===== src/rtl/pipeline_reg.sv =====
// rtl/pipeline_reg.sv - single-entry valid/ready register slice
// One beat of storage with a one-cycle latency; full throughput when downstream is ready.
module pipeline_reg #(
   parameter int DATA_WIDTH = 8
) (
   input  logic                  clk,
   input  logic                  rst,
   input  logic [DATA_WIDTH-1:0] in_data,
   input  logic                  in_valid,
   output logic                  in_ready,
   output logic [DATA_WIDTH-1:0] out_data,
   output logic                  out_valid,
   input  logic                  out_ready
);

   logic [DATA_WIDTH-1:0] data_q, data_d;
   logic                  valid_q, valid_d;
   logic                  push, pop;

   always_comb begin
      // Accept when empty, or when the held beat leaves on this same edge.
      in_ready = !rst && (!valid_q || out_ready);
      push     = in_valid && in_ready;
      pop      = valid_q && out_ready;
      data_d   = data_q;
      valid_d  = valid_q;
      if (push) begin
         data_d  = in_data;
         valid_d = 1'b1;
      end else if (pop) begin
         valid_d = 1'b0;
      end
   end

   always_ff @(posedge clk) begin
      if (rst) begin
         data_q  <= '0;
         valid_q <= 1'b0;
      end else begin
         data_q  <= data_d;
         valid_q <= valid_d;
      end
   end

   assign out_data  = data_q;
   assign out_valid = valid_q;

endmodule


===== config.mk =====
export PLATFORM = asap7
export DESIGN_NAME = pipeline_reg
export DESIGN_NICKNAME = d
export VERILOG_FILES = /design/src/rtl/pipeline_reg.sv
export SDC_FILE = /design/constraint.sdc
export NUM_CORES = 1
export LEC_CHECK = 0
export BUFFER_PORTS_ARGS = -buffer_cell BUFx2_ASAP7_75t_R
export CAP_MARGIN = 10
export CORE_AREA = 1.2 1.2 5.3 5.5
export CORNER = TC
export DETAILED_ROUTE_END_ITERATION = 10
export DIE_AREA = 0 0 6.5 6.7
export PLACE_DENSITY = 0.65
export SLEW_MARGIN = 20
export SYNTH_ARGS = -nofsm -noshare
export SYNTH_HDL_FRONTEND = slang
export SYNTH_SLANG_ARGS = --single-unit

===== constraint.sdc =====
# times in ps, capacitances in fF
create_clock -name clk -period 450 [get_ports clk]
set_input_delay 90 -clock clk [delete_from_list [all_inputs] [get_ports clk]]
set_output_delay 90 -clock clk [all_outputs]
set_load 5 [all_outputs]

==> results.cfg, run 1 <==
[outcome]
outcome = finished clean

[routing]
drt_iter0_drc = 0
routed_wl_um = 103
via_per_inst = 4.51
first_pass_iters = 1
drcViolationCount = 0
wl_per_cell_um = 1.08
ant_nets = 0
dr_total_vias = 428

[floorplan]
die_x_um = 6.50
core_um2 = 16.4
io-pin-count = 22
fp-row-count = 15
die_y_um = 6.70
start_util_pct = 32.4
die_area_um2 = 43.6

[synthesis]
synthArstFlopShare_pct = 0
synth_area_leaders = DFFHQNx1 49%, OA211x2 18%, NAND2x1 12%, INVx1 8.2%, NOR2x1 3.3%
synth.most_common_cell = INVx1
yosys_warnings = 1
synth_top_area_share_pct = 49.3
yosys-top-cells-count = 10 x INVx1, 9 x DFFHQNx1, 8 x OA211x2, 7 x NAND2x1, 2 x NOR2x1
synth_top_cell_by_area = DFFHQNx1
synthFlopType = DFFHQNx1
syn_nets = 53
synth_area_um2 = 5.32
ys_ff_latch = 9
ys_types = 10
netlist_instances = 41
syn_area_per_cell_um2 = 0.130
ys_seq_area_share_pct = 49.3

[clock_tree]
htree_levels = 1
postCtsSetupBuffers = 0
cts_root_buf = BUFx2
postCtsHoldBufs = 0
cts_buffers = 3
cts_tree = built
cts.sinks = 9
clockBufferDepth = 2
clk_pin_slew_ps = 18
insertion_delay_ps = 38
ctsResizeCount = 0

[sta]
max_slew_margin_pct = 62.3
skew_ps = 2.32
finalHoldViolCount = 0
maxSlewViolCount = 0
rsz0062_at_grt = false
fmax_ghz = 3.84
finalSetupViolCount = 0
finalCriticalPeriod_ps = 261
setup_tns_ps = 0
period_share_pct = 57.9
fin_worst_hold_slack_ps = 78.2
worst_pin_slew_ps = 121

[grt]
grt_use_total_pct = 3.13
grt_max_degree = 16
grt-ovfl-total = 0
grt_pass1_vias = 435
grt_pass1_wl_um = 163

[cells_and_area]
layout.nets = 78
drive_gt1_share_pct = 53.8
area_growth_pct = 47.9
fillers = 101
n_antenna_cell = 0

[worst_setup_path]
arrival_ps = 171
critPathKind = reg2out
crit_path_end_kind = output port
crit_path_start_kind = register
crit_fanout = 4
worstPathRequired_ps = 360

[placed_design]
port-buffer-count = 21
place_hpwl_um = 80.9
place_congestion = 0.448

[power_and_ir_drop]
power_density_nw_per_um2 = 7240
vdd_ir_drop_max_v = 0.00163
leakagePower_nw = 5.90

[job]
maxCapViolCount = 0

[worst_hold_path]
holdCritPathClass = in2reg
-- through the flow --
stage / setup slack (ps) / std cells / total power, mW / area, um^2 / util, %
global route: 182 / 95 / 0.0590 / 7.87 / 48.0
CTS: 189 / 95 / 0.0575 / 7.87 / 48.0
detailed placement: 194 / 91 / 0.0408 / 7.58 / 46.2
global placement: 196 / 91 / 0.0408 / 7.58 / 46.2
floorplan: 230 / 41 / 0.0367 / 5.32 / -
finish: 189 / 95 / 0.0570 / 7.87 / 48.0
-- layer usage --
layer  routed length (um)  track usage (%)
M3                     40             5.03
M4                      9             1.16
M6                      0                0
M5                     11             3.29
M7                      0                0
M2                     40             6.24
-- final cells by class --
cell class	instances	area, um^2	share of cell area (%)
timing repair buffer	21	1.53	19.4
clock buffer	4	0.292	3.70
sequential	9	2.62	33.3
inverter	10	0.437	5.56
tap	30	0.875	11.1
multi-input combinational	21	2.11	26.9
-- final timing paths --
path                            start                  endpoint  slack, ps  cells past startpoint
max            out_valid$_SDFFE_PP0P_                  in_ready        189                      3
min                          in_valid    out_valid$_SDFFE_PP0P_         78                      2
max reg2reg    out_valid$_SDFFE_PP0P_  out_data[6]$_SDFFE_PP0P_        252                      3
min reg2reg  out_data[7]$_SDFFE_PP0P_  out_data[7]$_SDFFE_PP0P_         83                      2
-- critical path, stage by stage, from the launching register on --
cell and delay [ps]:
DFFHQNx1 66, NOR2x1 24, NOR2x1 13, BUFx2 29
-- sequential cells by signal, summed over array words and instances (netlist names) --
register,cells
out_data,8
out_valid,1
-- cells by family after synthesis --
| logic type | after synthesis | share of synthesized area, % |
|---|---|---|
| flops | 9 | 49.3 |
| buf+inv | 11 | 11.0 |
| simple gates | 10 | 16.4 |
| compound gates | 11 | 23.3 |
-- cell usage in the layout (no fill, tap or decap) --
| cell | count |
|---|---|
| BUFx2 | 25 |
| INVx1 | 10 |
| DFFHQNx1 | 9 |
| OA211x2 | 8 |
| NAND2x1 | 7 |
| NOR2x1 | 2 |
| OAI21x1 | 1 |
| AO21x1 | 1 |
| AND2x2 | 1 |
| OA21x2 | 1 |
-- where the power goes --
part | switching, mW | internal, mW | total [mW]
Sequential | 0.00125 | 0.0257 | 0.0269
Clock | 0.00809 | 0.00898 | 0.0171
Combinational | 0.00722 | 0.00581 | 0.0130
Power figures use the tool's default switching activity.
==> run 2: changes to the inputs <==
==> constraint.sdc (replaced) <==
# times in ps, capacitances in fF
create_clock -name clk -period 260 [get_ports clk]
set_input_delay 52 -clock clk [delete_from_list [all_inputs] [get_ports clk]]
set_output_delay 52 -clock clk [all_outputs]
set_load 5 [all_outputs]
==> results.cfg, run 2 (synthesis results as in run 1) <==
[sta]
skew_ps = 2.14
max_slew_margin_pct = 62.6
period_share_pct = 85.6
finalCriticalPeriod_ps = 222
rsz0062_at_grt = false
finalSetupViolCount = 0
worst_pin_slew_ps = 120
finalHoldViolCount = 0
fmax_ghz = 4.49
setup_tns_ps = 0
maxSlewViolCount = 0
fin_ws_ps = 37.5

[clock_tree]
clk_pin_slew_ps = 17
postCtsHoldBufs = 0
postCtsSetupBuffers = 0
insertion_delay_ps = 38
ctsResizeCount = 0
cts_root_buf = BUFx2
htree_levels = 1
clockBufferDepth = 2
cts_tree = built
cts.sinks = 9
cts_buffers = 3

[cells_and_area]
area_growth_pct = 47.9
largest_reg_flops = 8
layout_common_cells = 25 x BUFx2, 10 x INVx1, 9 x DFFHQNx1, 8 x OA211x2, 7 x NAND2x1
layout.nets = 78
n_antenna_cell = 0
drive_gt1_share_pct = 53.8
final_common_cell = BUFx2
final_core_util_pct = 48.0
layout.cells.non_filler = 95

[worst_setup_path]
worstPathRequired_ps = 208
crit_fanout = 4
max_stage_delay_ps = 66
cp_cell_sequence = NOR2x1 -> NOR2x1 -> BUFx2
crit_path_start_kind = register
cpMostUsedCell = NOR2x1
arrival_ps = 170
slowest_stage = DFFHQNx1
critPathBufInv = 1
critPathKind = reg2out
path_delay_family = flip-flops
crit_path_end_kind = output port

[power_and_ir_drop]
vdd_ir_drop_max_v = 0.00341
internal_power_mw = 0.0700
comb_power_share_pct = 22.9
power_density_nw_per_um2 = 12500
seq_power_share_pct = 47.5
p_sw_share_pct = 28.7
leakagePower_nw = 5.90
clkPwrFrac_pct = 29.6
switchingPower_mw = 0.0282

[grt]
grt_pass1_wl_um = 163
grt_pass1_vias = 398
grt_use_total_pct = 3.13
grt-ovfl-total = 0
grt_max_degree = 16

[floorplan]
core_um2 = 16.4
start_util_pct = 32.4
io-pin-count = 22
die_x_um = 6.50
fp-row-count = 15
die_area_um2 = 43.6
die_y_um = 6.70

[routing]
wl_m2_um = 38
wl_per_cell_um = 1.08
dr_total_vias = 408
drcViolationCount = 0
ant_nets = 0
routed.top_layer = M5
routed_wl_um = 103
drt_iter0_drc = 10
via_per_inst = 4.29
wl_m4_um = 11
first_pass_iters = 2
wl_m3_um = 40

[worst_hold_path]
holdCritPathClass = in2reg

[placed_design]
pre_cts_ws_ps = 55.2
dp.cells = 91
place_congestion = 0.448
place_hpwl_um = 81.2
port-buffer-count = 21

[outcome]
outcome = finished clean

[job]
maxCapViolCount = 0
## run 2: worst reg2reg max path: stages, from the launching register on
cell	delay, ps
DFFHQNx1	66
OAI21x1	67
AO21x1	35
AND2x2	20
## run 2: routing by layer
layer | up-vias | GRT usage [%]
M2 | 190 | 5.82
M5 | 0 | 2.16
M3 | 25 | 5.18
M4 | 15 | 2.52
M1 | 178 | -
M6 | 0 | 0
M7 | - | 0
## run 2: power groups by stage
stage | clock network, mW | registers [mW] | logic, mW
2_1_floorplan | 0 | 0.0478 | 0.0157
3_3_place_gp | 0 | 0.0480 | 0.0225
3_5_place_dp | 0 | 0.0479 | 0.0227
4_1_cts | 0.0292 | 0.0467 | 0.0228
5_1_grt | 0.0312 | 0.0467 | 0.0238
6_report | 0.0291 | 0.0466 | 0.0225
## run 2: area by class of cell
class	instances	area, um^2
clock buffer	4	0.292
fill	101	8.53
inverter	10	0.437
multi-input combinational	21	2.11
sequential	9	2.62
tap	30	0.875
timing repair buffer	21	1.53
## run 2: worst paths after layout
check / startpoint / endpoint / slack (ps) / cells after the start
setup reg to reg: out_valid$_SDFFE_PP0P_ / out_data[6]$_SDFFE_PP0P_ / 61 / 3
hold reg to reg: out_data[6]$_SDFFE_PP0P_ / out_data[6]$_SDFFE_PP0P_ / 82 / 3
hold / removal: in_valid / out_valid$_SDFFE_PP0P_ / 41 / 2
setup / recovery: out_valid$_SDFFE_PP0P_ / in_ready / 38 / 3
## run 2: stage by stage
stage                     hold slack [ps]  area [um^2]  power (mW)
after global placement               82.0         7.58      0.0705
final                                40.6         7.87      0.0982
after floorplan                      62.9         5.32      0.0635
after global routing                 39.9         7.87       0.102
after CTS                            40.9         7.87      0.0987
after detailed placement             81.8         7.58      0.0706
==> run 3: changes to the inputs <==
--- a/config.mk
+++ b/config.mk
@@ -7,11 +7,11 @@
 export LEC_CHECK = 0
 export BUFFER_PORTS_ARGS = -buffer_cell BUFx2_ASAP7_75t_R
 export CAP_MARGIN = 10
-export CORE_AREA = 1.2 1.2 5.3 5.5
+export CORE_AREA = 1 1 5.1 5.3
 export CORNER = TC
 export DETAILED_ROUTE_END_ITERATION = 10
-export DIE_AREA = 0 0 6.5 6.7
-export PLACE_DENSITY = 0.65
+export DIE_AREA = 0 0 6.1 6.3
+export PLACE_DENSITY_LB_ADDON = 0.1
 export SLEW_MARGIN = 20
 export SYNTH_ARGS = -nofsm -noshare
 export SYNTH_HDL_FRONTEND = slang
==> results.cfg, run 3 (synthesis results as in run 1) <==
[worst_hold_path]
hold_depth = 2
holdCritPathClass = in2reg

[clock_tree]
cts_buffers = 3
clk_pin_slew_ps = 17
cts_tree = built
cts.sinks = 9
postCtsSetupBuffers = 0
insertion_delay_ps = 38
htree_levels = 1
cts_root_buf = BUFx2
ctsResizeCount = 0
postCtsHoldBufs = 0
clockBufferDepth = 2

[routing]
wl_m4_um = 14
first_pass_iters = 2
wl_m3_um = 41
via_per_inst = 4.51
wl_per_cell_um = 1.05
dr_total_vias = 428
wl_m2_um = 35
drcViolationCount = 0
routed_wl_um = 100
drt_iter0_drc = 13
ant_nets = 0

[placed_design]
place_hpwl_um = 77.9
port-buffer-count = 21
dp.cells = 91
place_congestion = 0.482

[power_and_ir_drop]
power_density_nw_per_um2 = 12500
vdd_ir_drop_max_v = 0.00220
leakagePower_nw = 5.90

[grt]
grt_max_degree = 16
grt_pass1_wl_um = 160
grt-ovfl-total = 0
grt_pass1_vias = 417
grt_use_total_pct = 3.53

[sta]
fmax_ghz = 4.51
finalCriticalPeriod_ps = 222
worst_pin_slew_ps = 120
skew_ps = 1.65
finalSetupViolCount = 0
finalHoldViolCount = 0
rsz0062_at_grt = false
setup_tns_ps = 0
max_slew_margin_pct = 62.4
period_share_pct = 85.2
maxSlewViolCount = 0

[cells_and_area]
n_antenna_cell = 0
drive_gt1_share_pct = 53.8
final_common_cell = BUFx2
multi_input_area_um2 = 2.11
area_growth_pct = 47.9
layout.cells.non_filler = 95
layout_common_cells = 25 x BUFx2, 10 x INVx1, 9 x DFFHQNx1, 8 x OA211x2, 7 x NAND2x1
fillers = 99
largest_reg_flops = 8
layout.nets = 78
register_area_um2 = 2.62
final_core_util_pct = 48.0

[worst_setup_path]
critPathKind = reg2out
worstPathRequired_ps = 208
worstRegToRegCells = 3
crit_path_start_kind = register
crit_path_end_kind = output port
arrival_ps = 170
crit_fanout = 4

[floorplan]
start_util_pct = 32.4
core_um2 = 16.4
die_x_um = 6.10
io-pin-count = 22
fp-row-count = 15
die_area_um2 = 38.4
die_y_um = 6.30

[outcome]
outcome = finished clean

[job]
maxCapViolCount = 0
## run 3: cell counts in the layout (fill, tap and decap cells not counted)
No cell type changed its count.
## run 3: layer usage
metal  vias up  part of all wire (%)  track usage, %
M7           -                     0               0
M6           0                     0               0
M4          17                    14            3.78
M2         202                    35            6.30
M3          31                    41            5.21
M5           0                   8.0            2.72
M1         178                     -               -
## run 3: stage by stage
stage               worst slack, ps  instance area [um^2]  power [mW]  hold slack [ps]
floorplan                      72.2                  5.32      0.0635             62.9
global placement               58.4                  7.58      0.0706             82.7
detailed placement             55.4                  7.58      0.0706             82.1
CTS                            37.8                  7.87      0.0991             40.4
global route                   30.7                  7.87       0.102             39.1
finish                         38.5                  7.87      0.0986             40.5
## run 3: path summary, 6_finish.rpt
kind | startpoint | endpoint | slack (ps)
setup / recovery | out_valid$_SDFFE_PP0P_ | in_ready | 38
hold / removal | in_valid | out_valid$_SDFFE_PP0P_ | 40
setup reg to reg | out_valid$_SDFFE_PP0P_ | out_data[6]$_SDFFE_PP0P_ | 63
hold reg to reg | out_data[6]$_SDFFE_PP0P_ | out_data[6]$_SDFFE_PP0P_ | 82
## run 3: worst max-delay path, cell delays in order, from the launching register on
cell and delay [ps]:
DFFHQNx1 66, NOR2x1 24, NOR2x1 12, BUFx2 28
## run 3: area by class of cell
cell class / count / area share (%)
Timing Repair Buffer: 21 / 19.4
Tap cell: 30 / 11.1
Clock buffer: 4 / 3.70
Inverter: 10 / 5.56
Sequential cell: 9 / 33.3
Multi-Input combinational cell: 21 / 26.9
## run 3: where the power goes
group	internal [mW]	switching [mW]
sequential	0.0444	0.00224
clock	0.0155	0.0139
combinational	0.0101	0.0124
total	0.0700	0.0286
